===== src/rtl/serial_align_ctrl_pkg.sv =====
// Shared definitions for the serial byte-alignment path: FSM state
// encodings, the default comma character and the occurrence-counter width.
package serial_align_ctrl_pkg;

  // Encoding 3 is never entered deliberately; the FSM maps it back to HUNT.
  typedef enum logic [1:0] {
    ST_HUNT = 2'd0,
    ST_SYNC = 2'd1,
    ST_LOCK = 2'd2,
    ST_BAD  = 2'd3
  } state_e;

  localparam logic [7:0] K_COMMA = 8'hBC;
  localparam int         CNT_W   = 4;

  // Saturating increment for the comma / misaligned-comma counters.
  function automatic logic [CNT_W-1:0] sat_inc(input logic [CNT_W-1:0] v);
    return (v == {CNT_W{1'b1}}) ? v : v + 1'b1;
  endfunction

endpackage


===== src/rtl/s2p_shift_window.sv =====
// Serial shift register plus the combinational byte window that ends with
// the bit currently on the input. Shared with the serializer checker.
module s2p_shift_window
  import serial_align_ctrl_pkg::*;
#(
  parameter int WIDTH = 8
) (
  input  logic             i_clk,
  input  logic             i_rst,
  input  logic             i_bit,
  output logic [WIDTH-1:0] o_window
);

  // Only the newest WIDTH-1 bits are ever needed to form the window, so the
  // oldest bit of the byte is not kept.
  logic [WIDTH-2:0] r_sr;

  // Shift one bit in per clock, MSB first.
  always_ff @(posedge i_clk) begin
    // NOTE: state is always written with <= so every flop samples the
    // pre-edge values regardless of statement order.
    if (i_rst) r_sr <= '0;
    else       r_sr <= {r_sr[WIDTH-3:0], i_bit};
  end

  assign o_window = {r_sr, i_bit};

endmodule


===== src/rtl/serial_align_ctrl.sv =====
// Byte-alignment controller: hunts for the comma in the serial stream,
// acquires lock after LOCK_COUNT aligned commas, delivers aligned bytes while
// locked and drops lock after LOSS_COUNT misaligned commas.
module serial_align_ctrl
  import serial_align_ctrl_pkg::*;
#(
  parameter int               WIDTH      = 8,
  parameter logic [WIDTH-1:0] COMMA      = K_COMMA,
  parameter int               LOCK_COUNT = 2,
  parameter int               LOSS_COUNT = 3
) (
  input  logic             CLK,
  input  logic             RESET,
  input  logic             DATA_IN,
  output logic [WIDTH-1:0] DATA_OUT,
  output logic             VALID_OUT,
  output logic             COMMA_OUT,
  output logic             LOCKED,
  output logic [1:0]       STATE_OUT
);

  localparam int               BIT_W         = (WIDTH > 1) ? $clog2(WIDTH) : 1;
  localparam logic [BIT_W-1:0] BIT_LAST      = BIT_W'(WIDTH - 1);
  localparam logic [CNT_W-1:0] LOCK_CNT_V    = CNT_W'(LOCK_COUNT);
  localparam logic [CNT_W-1:0] LOSS_CNT_V    = CNT_W'(LOSS_COUNT);
  localparam bit               LOCK_ON_FIRST = (LOCK_COUNT == 1);

  state_e           r_state;
  logic [BIT_W-1:0] r_bit_cnt;
  logic [CNT_W-1:0] r_comma_cnt;
  logic [CNT_W-1:0] r_mis_cnt;
  logic [WIDTH-1:0] r_data;
  logic             r_valid;
  logic             r_comma;

  logic [WIDTH-1:0] w_window;
  logic             w_is_comma;
  logic             w_boundary;
  logic [BIT_W-1:0] w_bit_cnt_inc;
  logic [CNT_W-1:0] w_comma_inc;
  logic [CNT_W-1:0] w_mis_inc;

  state_e           w_state_nxt;
  logic [BIT_W-1:0] w_bit_cnt_nxt;
  logic [CNT_W-1:0] w_comma_cnt_nxt;
  logic [CNT_W-1:0] w_mis_cnt_nxt;
  logic [WIDTH-1:0] w_data_nxt;
  logic             w_valid_nxt;
  logic             w_comma_nxt;

  s2p_shift_window #(
    .WIDTH (WIDTH)
  ) u_window (
    .i_clk    (CLK),
    .i_rst    (RESET),
    .i_bit    (DATA_IN),
    .o_window (w_window)
  );

  assign w_is_comma    = (w_window == COMMA);
  assign w_boundary    = (r_bit_cnt == BIT_LAST);
  assign w_bit_cnt_inc = w_boundary ? '0 : r_bit_cnt + 1'b1;
  assign w_comma_inc   = sat_inc(r_comma_cnt);
  assign w_mis_inc     = sat_inc(r_mis_cnt);

  // State register; reset wins over any transition in progress.
  always_ff @(posedge CLK) begin
    if (RESET) r_state <= ST_HUNT;
    else       r_state <= w_state_nxt;
  end

  // Next-state, counter and output-strobe decisions for the current cycle.
  always_comb begin
    // NOTE: every variable gets a default before the case so no path leaves
    // one unassigned and no latch is inferred.
    w_state_nxt     = r_state;
    w_bit_cnt_nxt   = w_bit_cnt_inc;
    w_comma_cnt_nxt = r_comma_cnt;
    w_mis_cnt_nxt   = r_mis_cnt;
    w_data_nxt      = r_data;
    w_valid_nxt     = 1'b0;
    w_comma_nxt     = 1'b0;

    case (r_state)
      ST_HUNT: begin
        // Any comma is a candidate boundary: realign the bit counter to it.
        if (w_is_comma) begin
          w_bit_cnt_nxt   = '0;
          w_comma_cnt_nxt = CNT_W'(1);
          if (LOCK_ON_FIRST) begin
            w_state_nxt   = ST_LOCK;
            w_mis_cnt_nxt = '0;
          end else begin
            w_state_nxt   = ST_SYNC;
          end
        end
      end

      ST_SYNC: begin
        // Only commas on the candidate boundary count toward lock.
        if (w_boundary) begin
          if (w_is_comma) begin
            w_comma_cnt_nxt = w_comma_inc;
            if (w_comma_inc >= LOCK_CNT_V) begin
              w_state_nxt   = ST_LOCK;
              w_mis_cnt_nxt = '0;
            end
          end else begin
            w_state_nxt = ST_HUNT;
          end
        end
      end

      ST_LOCK: begin
        // A misaligned comma takes priority over delivery; the two cannot
        // actually coincide because a cycle is a boundary or it is not.
        if (w_is_comma && !w_boundary) begin
          w_mis_cnt_nxt = w_mis_inc;
          if (w_mis_inc == LOSS_CNT_V) w_state_nxt = ST_HUNT;
        end else if (w_boundary) begin
          w_data_nxt  = w_window;
          w_valid_nxt = 1'b1;
          w_comma_nxt = w_is_comma;
          if (w_is_comma) w_mis_cnt_nxt = '0;
        end
      end

      default: w_state_nxt = ST_HUNT;
    endcase
  end

  // Counters and output registers; data is held across a drop to HUNT.
  always_ff @(posedge CLK) begin
    if (RESET) begin
      r_bit_cnt   <= '0;
      r_comma_cnt <= '0;
      r_mis_cnt   <= '0;
      r_data      <= '0;
      r_valid     <= 1'b0;
      r_comma     <= 1'b0;
    end else begin
      r_bit_cnt   <= w_bit_cnt_nxt;
      r_comma_cnt <= w_comma_cnt_nxt;
      r_mis_cnt   <= w_mis_cnt_nxt;
      r_data      <= w_data_nxt;
      r_valid     <= w_valid_nxt;
      r_comma     <= w_comma_nxt;
    end
  end

  assign DATA_OUT  = r_data;
  assign VALID_OUT = r_valid;
  assign COMMA_OUT = r_comma;
  assign LOCKED    = (r_state == ST_LOCK);
  assign STATE_OUT = r_state;

endmodule


===== config.mk =====
export PLATFORM = ihp-sg13g2
export DESIGN_NAME = serial_align_ctrl
export DESIGN_NICKNAME = d
export VERILOG_FILES = /design/src/rtl/serial_align_ctrl_pkg.sv /design/src/rtl/s2p_shift_window.sv /design/src/rtl/serial_align_ctrl.sv
export SDC_FILE = /design/constraint.sdc
export NUM_CORES = 1
export LEC_CHECK = 0
export ABC_AREA = 1
export BUFFER_PORTS_ARGS = -buffer_cell sg13g2_buf_4
export CELL_PAD_IN_SITES_DETAIL_PLACEMENT = 1
export CELL_PAD_IN_SITES_GLOBAL_PLACEMENT = 1
export CORE_MARGIN = 20
export CORE_UTILIZATION = 41
export CTS_BUF_LIST = sg13g2_buf_16
export DETAILED_ROUTE_END_ITERATION = 7
export PLACE_DENSITY_LB_ADDON = 0.1
export REMOVE_ABC_BUFFERS = 1
export SLEW_MARGIN = 20
export SYNTH_ARGS = -nofsm -noshare
export SYNTH_HDL_FRONTEND = slang
export SYNTH_SLANG_ARGS = --single-unit

===== constraint.sdc =====
create_clock -name CLK -period 0.86 [get_ports CLK]
set_input_delay 0.172 -clock CLK [delete_from_list [all_inputs] [get_ports CLK]]
set_output_delay 0.172 -clock CLK [all_outputs]
set_load 0.01 [all_outputs]

==> run_results.csv, run 1 <==
group,metric,value,unit
outcome,outcome,"finished, violations left",
outcome,failed_checks,"setup timing",
clock_tree,h-tree-depth,3,
clock_tree,clk_path_buf_depth,2,
worst_setup_path,required,0.89,ns
clock_tree,insertion_delay,0.16,ns
routing,vias,1396,
cells_and_area,final_cells,284,
cells_and_area,final_nets,287,
clock_tree,clock_sinks,30,
worst_setup_path,cp-end-kind,"register",
cells_and_area,fin_util,66.4,%
routing,first_iter_violations,50,
logic_synthesis,synth-seq-cells,30,
placed_design,pre_cts_slack,-0.156,ns
worst_setup_path,critPathLaunchType,"register",
logic_synthesis,yosys.area.top_type,"dfrbpq_1",
cells_and_area,final_cell_area,0.00403,mm^2
die,die_w,121,um
cells_and_area,drive_gt1_share,25.4,%
timing,layout_min_cycle_time,1.01,ns
pwr,vdd_ir_drop_max,0.00564,V
timing,slew_headroom,93.0,%
timing,layout_setup_ws,-0.146,ns
worst_setup_path,path_depth,8,
timing,drv_slew,0,
logic_synthesis,muxShareOfSynthArea,0,%
die,start_util,43.9,%
clock_tree,root_buffer,"buf_16",
logic_synthesis,synth_comb_area_leader,"simple AND/OR/NAND/NOR gates",
logic_synthesis,syn_avg_cell_area,15.0,um^2
routing,wl,5710,um
worst_setup_path,path_class,"register to register",
placed_design,io_buffers,15,
cells_and_area,diodes,0,
timing,max_freq,994,MHz
placed_design,gp_congestion,0.465,
logic_synthesis,syn_area,0.00266,mm^2
global_routing,grt_pass1_wl,9400,um
die,io_pins,16,
worst_setup_path,critPathTopFamily,"simple AND/OR/NAND/NOR gates",
global_routing,grt_max_degree,9,
pwr,power_density,1010,mW/mm^2
logic_synthesis,yosysSeqAreaShare,55.2,%
routing,post_drt_wl_per_cell,20.1,um
global_routing,grt_pass1_vias,1504,
global_routing,grt_overflow,0,
timing,setup_violations,23,
worst_setup_path,path_buf_inv,1,
run,max_cap_violations,0,
timing,drv_fanout,0,
logic_synthesis,synth_top_area_share,55.2,%
worst_setup_path,crit_path_max_incr_delay,0.18,ns
placed_design,place.detailed.hpwl,4110,um
worst_setup_path,worstPathArrival,1.04,ns
clock_tree,holdBufCountCts,0,
global_routing,antenna_found_initial,0,
timing,worst_slew_pin_slew,0.175,ns
cells_and_area,synthToLayoutAreaGrowth,51.3,%
logic_synthesis,ys_types,21,
timing,fin_crit_sh,117,%
worst_setup_path,cp_common_cell,"nand2_2",
logic_synthesis,yosysWarnings,1,
routing,drtPass1Iterations,4,
pwr,p_leak,123,nW
timing,clock-skew-final,0.00251,ns
clock_tree,numCtsBuffers,9,
clock_tree,cts_tree,"built",
timing,final_hold_viol_count,0,
die,rows,20,
worst_setup_path,path_cells,"nand3_1 -> buf_2 -> nand2_2 -> nand2_2 -> nand2b_2 -> nand2_2 -> nand2_1 -> nor2_1",
worst_setup_path,reg2regPathDepth,8,
logic_synthesis,synthCells,178,
timing,rsz0062_at_grt,"yes",
global_routing,grt_usage,6.00,%
min_path,min_path_type,"input port to register",
logic_synthesis,synthTopCellsByArea,"dfrbpq_1 55%, nor2_1 8.2%, nand2_1 7.4%, a21oi_1 5.1%, inv_1 4.5%",
min_path,min_path_cells,3,
timing,fin_hold_ws,0.175,ns
routing,vias_per_cell,4.92,
placed_design,dp.cells,260,
die,chipHeight,121,um
logic_synthesis,synth-simple-area-share,27.9,%
clock_tree,clk_pin_slew,0.02,ns
worst_setup_path,cpMaxStageDelayCell,"dfrbpq_1",
worst_setup_path,cp_max_fo,5,
die,tap_cells,0,
placed_design,dpl_cell_area,0.00337,mm^2
die,die_area,0.0145,mm^2
routing,detail-route-antenna-nets,0,
logic_synthesis,synth_compound_area_share,9.07,%
die,core_area,0.00606,mm^2
routing,remaining_drc_errors,0,
logic_synthesis,synth_xor_area_share,0,%
power by group:
group / internal, W / switching [W] / total, W
combinational: 0.0000261 / 0.0000577 / 0.0000838
sequential: 0.00191 / 0.00000595 / 0.00192
clock: 0.00152 / 0.000530 / 0.00205
total: 0.00346 / 0.000594 / 0.00406
state kept, by name (all words and copies together), names as in the netlist:
name,flops
r_mis_cnt,4
COMMA_OUT,1
r_bit_cnt,3
STATE_OUT,2
r_comma_cnt,4
DATA_OUT,8
u_window.r_sr,7
VALID_OUT,1
worst min-delay path: stages:
cell and delay, ns:
buf_4 0.06, inv_2 0.03, nor2_1 0.03
cell families (layout without fill, tap and decap cells):
group,after synthesis,after routing
compound gates,26,26
buf+inv,31,108
other cells,1,30
simple gates,90,90
flops,30,30
worst paths after layout:
path / from / end / slack, ns
worst max-delay path: r_bit_cnt[2] / r_mis_cnt[0] / -0.15
worst max register to register: r_bit_cnt[2] / r_mis_cnt[0] / -0.15
worst min register to register: DATA_OUT[6] / DATA_OUT[6] / 0.29
worst min-delay path: DATA_IN / u_window.r_sr[0] / 0.18
cell usage after synthesis, drive strengths merged:
library cell  instances
nor2                 34
nand2                33
dfrbpq               30
inv                  28
a21oi                16
o21ai                10
nand3                 8
nor2b                 6
nor3                  6
buf                   3
nand2b                2
and2                  1
tiehi                 1
per-stage QoR:
stage	power, W	TNS (ns)
6_report	0.00406	-1.85
5_1_grt	0.00416	-3.51
4_1_cts	0.00407	-1.38
3_5_place_dp	0.00200	-1.90
3_3_place_gp	0.00200	-1.12
2_1_floorplan	0.00197	-0.510
repair_timing:
item	in CTS	in global routing
setup endpoints to repair	23	24
resized for setup	19	12
setup buffers	14	5
gates cloned	0	0
pin swaps	20	12
cells in the final DEF, fill, tap and decap left out, drive strengths merged:
cell / count
dfrbpq: 30
buf: 78
nor2b: 6
a21oi: 16
tiehi: 30
inv: 30
nor2: 34
nand2b: 2
o21ai: 10
nand3: 8
nand2: 33
nor3: 6
and2: 1
layout make-up:
type / count / area (um^2)
Inverter: 28 / 181
Timing Repair Buffer: 69 / 677
Clock inverter: 2 / 10.9
Clock buffer: 9 / 408
Fill cell: 417 / 2030
Multi-Input combinational cell: 116 / 1060
Tie cell: 30 / 218
Sequential cell: 30 / 1480
routing by layer:
layer | wire [um] | vias up | GRT usage [%]
Metal1 | - | 762 | -
Metal2 | 3490 | 622 | 17.2
Metal3 | 2170 | 12 | 8.01
Metal4 | 54 | 0 | 0
Metal5 | 0 | - | 0
Power figures use the tool's default switching activity.
==> run 2, diff against run 1 <==
- ABC_AREA: 1 -> default
- CORE_UTILIZATION: 41 -> 50
- clock period: 0.86 -> 1.3 ns (I/O delays scaled with it)
==> run 2 against run 1 <==
Net effect: the run now ends clean; cell area decreased by 16%; non-clock buffer count is 46 lower; synthesized area is 5.9% lower; synthesized cell count decreased by 21%; highest routed layer unchanged; clock power shrank 34%; register-to-register slack better by 0.27 ns; largest cell class unchanged; clock skew up 0.0019 ns.
==> run_results.csv, run 2 <==
group,metric,value,unit
outcome,outcome,"finished clean",
logic_synthesis,yosysSeqAreaShare,58.7,%
timing,finalSetupTns,0,ns
clock_tree,numCtsBuffers,9,
logic_synthesis,synthCells,140,
clock_tree,root_buffer,"buf_16",
cells_and_area,final_cells,199,
logic_synthesis,synth_common_cells,"30 x dfrbpq_1, 21 x nand2_1, 15 x a21oi_1",
worst_setup_path,reg2reg_to,"DATA_OUT[5]",
cells_and_area,largest_reg_flops,8,
timing,worst_slew_pin_slew,0.349,ns
clock_tree,h-tree-depth,3,
run,max_cap_violations,0,
logic_synthesis,yosysWarnings,1,
routing,post_drt_wl_per_cell,26.4,um
timing,setup_violations,0,
cells_and_area,fillers,290,
pwr,power_density,790,mW/mm^2
global_routing,grt_util_metal2,19.4,%
routing,wl_metal4,149,um
worst_setup_path,cp_max_fo,8,
clock_tree,clk_path_buf_depth,2,
routing,first_iter_violations,112,
logic_synthesis,ys_types,31,
worst_setup_path,reg2regPathDepth,6,
worst_setup_path,worstPathArrival,1.20,ns
die,chipHeight,111,um
logic_synthesis,syn_area,0.00251,mm^2
die,tap_cells,0,
placed_design,io_buffers,15,
routing,route.metal3.wl,1840,um
worst_setup_path,r2r_slack,0.12,ns
die,die_w,111,um
global_routing,grt_util_metal3,7.62,%
clock_tree,post-cts-setup-buffer-count,0,
timing,layout_setup_ws,0.124,ns
routing,remaining_drc_errors,0,
logic_synthesis,synth-seq-cells,30,
cells_and_area,seq_area,0.00147,mm^2
cells_and_area,multi_input_area,969,um^2
global_routing,busiest_layer,"Metal2",
clock_tree,cts_resized,0,
die,io_pins,16,
cells_and_area,drive_gt1_share,18.1,%
worst_setup_path,endpoint,"DATA_OUT[5]",
timing,drv_fanout,0,
clock_tree,clk_pin_slew,0.02,ns
global_routing,grtUsagemetal4,0,%
placed_design,pre_cts_slack,0.0533,ns
die,start_util,52.2,%
timing,max_freq,850,MHz
logic_synthesis,ys.flop_type,"dfrbpq_1",
routing,wl_metal2,3260,um
timing,rsz0062_at_grt,"no",
placed_design,dp.cells,188,
global_routing,antenna_found_initial,0,
cells_and_area,final_nets,202,
cells_and_area,final_cell_mix,"30 x dfrbpq_1, 30 x tiehi, 21 x nand2_1, 15 x a21oi_1, 15 x buf_4",
min_path,min_path_type,"input port to register",
worst_setup_path,reg2reg_from,"STATE_OUT[0]",
global_routing,grt_usage,6.35,%
timing,clock-skew-final,0.00440,ns
die,rows,18,
placed_design,gp_congestion,0.464,
logic_synthesis,synth_top_area_share,58.7,%
cells_and_area,diodes,0,
global_routing,grt_max_degree,9,
timing,slew_headroom,86.1,%
global_routing,grt_pass1_wl,8250,um
logic_synthesis,yosys.area.top_type,"dfrbpq_1",
clock_tree,insertion_delay,0.16,ns
cells_and_area,fin_util,70.4,%
timing,fin_crit_sh,90.5,%
timing,drv_slew,0,
logic_synthesis,yosysMostFrequentCell,"dfrbpq_1",
die,core_area,0.00480,mm^2
die,die_area,0.0123,mm^2
clock_tree,cts_tree,"built",
worst_setup_path,cp-startpoint,"STATE_OUT[0]",
timing,final_hold_viol_count,0,
logic_synthesis,syn_avg_cell_area,17.9,um^2
placed_design,place.detailed.hpwl,3290,um
global_routing,grt_pass1_vias,1222,
routing,drtPass1Iterations,4,
worst_setup_path,cp-end-kind,"register",
worst_setup_path,critPathLaunchType,"register",
cells_and_area,synthToLayoutAreaGrowth,35.0,%
pwr,p_leak,91.4,nW
routing,detail-route-antenna-nets,0,
worst_setup_path,path_class,"register to register",
routing,vias,1172,
worst_setup_path,required,1.33,ns
logic_synthesis,synthTopCellsByArea,"dfrbpq_1 59%, nand2_1 6.1%, a21oi_1 5.4%, nor3_1 3.6%, nor2b_1 3.3%",
routing,wl,5260,um
timing,layout_min_cycle_time,1.18,ns
clock_tree,clock_sinks,30,
routing,vias_per_cell,5.89,
global_routing,grt_overflow,0,
pwr,vdd_ir_drop_max,0.00493,V
clock_tree,holdBufCountCts,0,
timing,fin_hold_ws,0.266,ns
-- run 2: changes by cell type in the layout (fill, tap and decap cells not counted), sizes merged, moves of 6 or more --
cell	previous run	this run
nor3	6	12
nor2	34	10
o21ai	10	4
nand2	33	21
inv	30	6
buf	78	32
-- run 2: layout make-up --
class                      instances  share of cell area, %
clock buffer                       9                   12.1
multi-input combinational        101                   28.6
tie                               30                   6.44
inverter                           4                  0.697
timing repair buffer              23                   8.37
clock inverter                     2                  0.322
sequential                        30                   43.5
-- run 2: worst max-delay path, stage by stage (launching register included) --
cell	delay, ns
dfrbpq_1	0.25
nand2b_1	0.19
inv_2	0.10
nand2_1	0.22
buf_2	0.16
nand2_1	0.05
a21oi_1	0.08
-- run 2: cells by family (layout without fill, tap and decap cells) --
kind of cell           after synthesis  after routing  synth area share, %
multiplexers                         1              1                0.724
flip-flops                          30             30                 58.7
AO/OA/AOI/OAI                       22             22                 8.62
buffers and inverters                8             38                 2.39
other                                1             30                0.290
XOR/XNOR                             2              2                 1.16
AND/OR/NAND/NOR                     76             76                 28.2
-- run 2: metal layers --
metal / vias up / part of all wire [%]
Metal5: - / 0
Metal1: 590 / -
Metal4: 0 / 2.8
Metal3: 38 / 35
Metal2: 544 / 62
-- run 2: how the worst min path moves through the flow --
stage | startpoint | end | slack [ns] | depth (start not counted)
after detailed placement | u_window.r_sr[3] | u_window.r_sr[4] | 0.28 | 1
after global routing | RESET | DATA_OUT[1] | 0.26 | 2
after global placement | u_window.r_sr[0] | u_window.r_sr[1] | 0.27 | 1
after CTS | RESET | DATA_OUT[0] | 0.26 | 2
after floorplan | u_window.r_sr[2] | u_window.r_sr[3] | 0.26 | 1
final | RESET | DATA_OUT[0] | 0.27 | 2
-- run 2: where the power goes --
part           total [W]  internal [W]  switching, W
sequential       0.00127       0.00127    0.00000751
combinational  0.0000399     0.0000136     0.0000262
clock            0.00136       0.00101      0.000350
total            0.00267       0.00229      0.000383
-- run 2: through the flow --
stage / area (um^2) / total power [W]
after floorplan: 2680 / 0.00130
after global placement: 2960 / 0.00132
after detailed placement: 2960 / 0.00132
after CTS: 3380 / 0.00268
after global routing: 3380 / 0.00272
final: 3380 / 0.00267
==> run 3, diff against run 2 <==
- CORE_UTILIZATION: 50 -> 49
- SYNTH_HIERARCHICAL: default -> 1
==> run 3 against run 2 <==
Net effect: cell count rose by 0.50%; largest cell class unchanged; register-to-register slack got worse by 0.03 ns; synthesized area fell by 1.6%; clock power barely moved; worst hold slack got worse by 0.024 ns; maximum frequency fell by 2.5%; critical path type unchanged; critical endpoint is now r_comma_cnt[2]; combinational power fell by 6.3%; core utilization fell by 0.79 points; cell area fell by 1.1%; global-route usage fell by 0.82 points.
==> run_results.csv, run 3 <==
group,metric,value,unit
outcome,outcome,"finished clean",
logic_synthesis,ys.flop_type,"dfrbpq_1",
timing,setup_violations,0,
timing,drv_fanout,0,
worst_setup_path,path_class,"register to register",
clock_tree,root_buffer,"buf_16",
timing,layout_setup_ws,0.0936,ns
timing,worst_slew_pin_slew,0.232,ns
global_routing,grt_usage,5.53,%
pwr,swShare,13.8,%
placed_design,gp_congestion,0.474,
worst_setup_path,reg2reg_from,"u_window/r_sr[1]",
worst_setup_path,worstPathArrival,1.21,ns
die,die_w,111,um
routing,first_iter_violations,89,
cells_and_area,fin_util,69.7,%
timing,final_hold_viol_count,0,
routing,drtPass1Iterations,4,
die,die_area,0.0123,mm^2
pwr,fin_total_pwr,0.00265,W
logic_synthesis,synth_top_area_share,59.6,%
logic_synthesis,synth-seq-cells,30,
cells_and_area,largest_reg_flops,8,
routing,remaining_drc_errors,0,
die,tap_cells,0,
pwr,clkPwrFrac,50.6,%
placed_design,pre_cts_slack,0.0269,ns
logic_synthesis,synthTopCellsByArea,"dfrbpq_1 60%, nand2_1 6.5%, a21oi_1 5.5%, nor2b_1 4.4%, nor2_1 2.9%",
worst_setup_path,cp_max_fo,8,
die,core_area,0.00480,mm^2
clock_tree,insertion_delay,0.16,ns
min_path,hp-start,"RESET",
cells_and_area,final_nets,203,
pwr,vdd_ir_drop_max,0.00481,V
clock_tree,cts_tree,"built",
timing,drv_slew,0,
worst_setup_path,cp-startpoint,"u_window/r_sr[1]",
routing,detail-route-antenna-nets,0,
cells_and_area,fillers,308,
logic_synthesis,yosysWarnings,4,
clock_tree,clk_pin_slew,0.02,ns
cells_and_area,seq_area,0.00147,mm^2
logic_synthesis,ys_types,24,
global_routing,grt_max_degree,9,
logic_synthesis,synthCells,140,
pwr,p_sw,0.000367,W
logic_synthesis,syn_avg_cell_area,17.6,um^2
pwr,seq_power_share,48.0,%
cells_and_area,multi_input_area,918,um^2
timing,fin_crit_sh,92.8,%
clock_tree,numCtsBuffers,9,
worst_setup_path,cp-end-kind,"register",
die,io_pins,16,
routing,wl,4470,um
global_routing,grt_pass1_wl,7390,um
logic_synthesis,yosysMostFrequentCell,"dfrbpq_1",
pwr,power_frac_comb,1.4,%
timing,slew_headroom,90.7,%
pwr,power_density,794,mW/mm^2
die,rows,18,
placed_design,dpl_cell_area,0.00292,mm^2
routing,vias,1131,
clock_tree,clock_sinks,30,
timing,rsz0062_at_grt,"no",
timing,layout_min_cycle_time,1.21,ns
clock_tree,post-cts-setup-buffer-count,0,
routing,vias_per_cell,5.66,
die,chipHeight,111,um
global_routing,grt_overflow,0,
routing,post_drt_wl_per_cell,22.3,um
routing,route.metal3.wl,1740,um
timing,finalSetupTns,0,ns
pwr,p_int,0.00229,W
clock_tree,clk_path_buf_depth,2,
logic_synthesis,yosys.area.top_type,"dfrbpq_1",
run,max_cap_violations,0,
placed_design,place.detailed.hpwl,3400,um
placed_design,io_buffers,15,
cells_and_area,final_cell_mix,"30 x dfrbpq_1, 30 x tiehi, 22 x nand2_1, 15 x a21oi_1, 15 x buf_4",
timing,clock-skew-final,0.00227,ns
worst_setup_path,critPathLaunchType,"register",
routing,wl_metal2,2640,um
clock_tree,h-tree-depth,3,
min_path,min_path_type,"input port to register",
die,start_util,51.4,%
routing,wl_metal4,93,um
worst_setup_path,required,1.31,ns
routing,top_layer,"Metal4",
logic_synthesis,synth_common_cells,"30 x dfrbpq_1, 22 x nand2_1, 15 x a21oi_1",
global_routing,antenna_found_initial,0,
logic_synthesis,syn_area,0.00247,mm^2
cells_and_area,diodes,0,
logic_synthesis,yosysSeqAreaShare,59.6,%
cells_and_area,drive_gt1_share,15.0,%
timing,max_freq,829,MHz
pwr,p_leak,88.4,nW
clock_tree,holdBufCountCts,0,
cells_and_area,final_cell_area,0.00334,mm^2
global_routing,grt_pass1_vias,1138,
worst_setup_path,r2r_slack,0.09,ns
cells_and_area,synthToLayoutAreaGrowth,35.6,%
-- run 3: cell count changes in the layout (fill, tap and decap cells not counted), moves of 2 or more --
cell      previous run  this run
inv_1                5         7
nor2b_1              9        12
buf_1                4         9
o21ai_1              4         2
nand4_1              1         4
nor3_1              10         7
nand2b_1             4         0
buf_2                4         1
nand3_1              3         7
-- run 3: path summary, 6_finish.rpt --
kind / endpoint / cells past startpoint
min reg2reg: u_window/r_sr[3] / 1
min: DATA_OUT[7] / 2
max reg2reg: r_comma_cnt[2] / 6
max: r_comma_cnt[2] / 6
-- run 3: repair_timing --
action	CTS	global route
endpoints found under the hold margin	0	0
setup endpoints to repair	0	1
gates resized for setup	0	0
-- run 3: layer usage --
| layer | GRT usage [%] | vias up |
|---|---|---|
| Metal1 | - | 595 |
| Metal2 | 16.0 | 512 |
| Metal3 | 7.33 | 24 |
| Metal4 | 0 | 0 |
| Metal5 | 0 | - |
-- run 3: metrics by stage --
stage	std cells	hold WS, ns
CTS	200	0.233
detailed placement	189	0.285
global route	200	0.236
floorplan	164	0.262
finish	200	0.242
global placement	189	0.276
-- run 3: power groups by stage --
stage / Combinational (W) / Sequential [W] / Clock, W
after floorplan: 0.0000210 / 0.00128 / 0
after global placement: 0.0000342 / 0.00128 / 0
after detailed placement: 0.0000350 / 0.00128 / 0
after CTS: 0.0000354 / 0.00127 / 0.00136
after global routing: 0.0000429 / 0.00127 / 0.00139
final: 0.0000374 / 0.00127 / 0.00134
-- run 3: final cells by class --
| class | instances | share of cell area, % |
|---|---|---|
| inverters | 5 | 0.814 |
| tie cells | 30 | 6.51 |
| flip-flops and latches | 30 | 43.9 |
| multi-input cells | 99 | 27.5 |
| repair buffers | 25 | 8.74 |
| clock buffers | 9 | 12.2 |
| clock inverters | 2 | 0.326 |
-- run 3: critical path: stages, from the launching register on --
cell      delay (ns)
dfrbpq_1        0.19
nor2b_1         0.11
nand4_1         0.11
buf_2           0.14
nor3_2          0.18
nand3_1         0.14
a221oi_1        0.18
-- run 3: logic make-up (layout without fill, tap and decap cells) --
logic type | after synthesis | after routing | share of synthesized area, %
buffers and inverters | 9 | 41 | 2.58
AND/OR/NAND/NOR | 77 | 77 | 28.0
XOR/XNOR | 2 | 2 | 1.18
other | 2 | 30 | 0.589
flip-flops | 30 | 30 | 59.6
AO/OA/AOI/OAI | 20 | 20 | 8.02
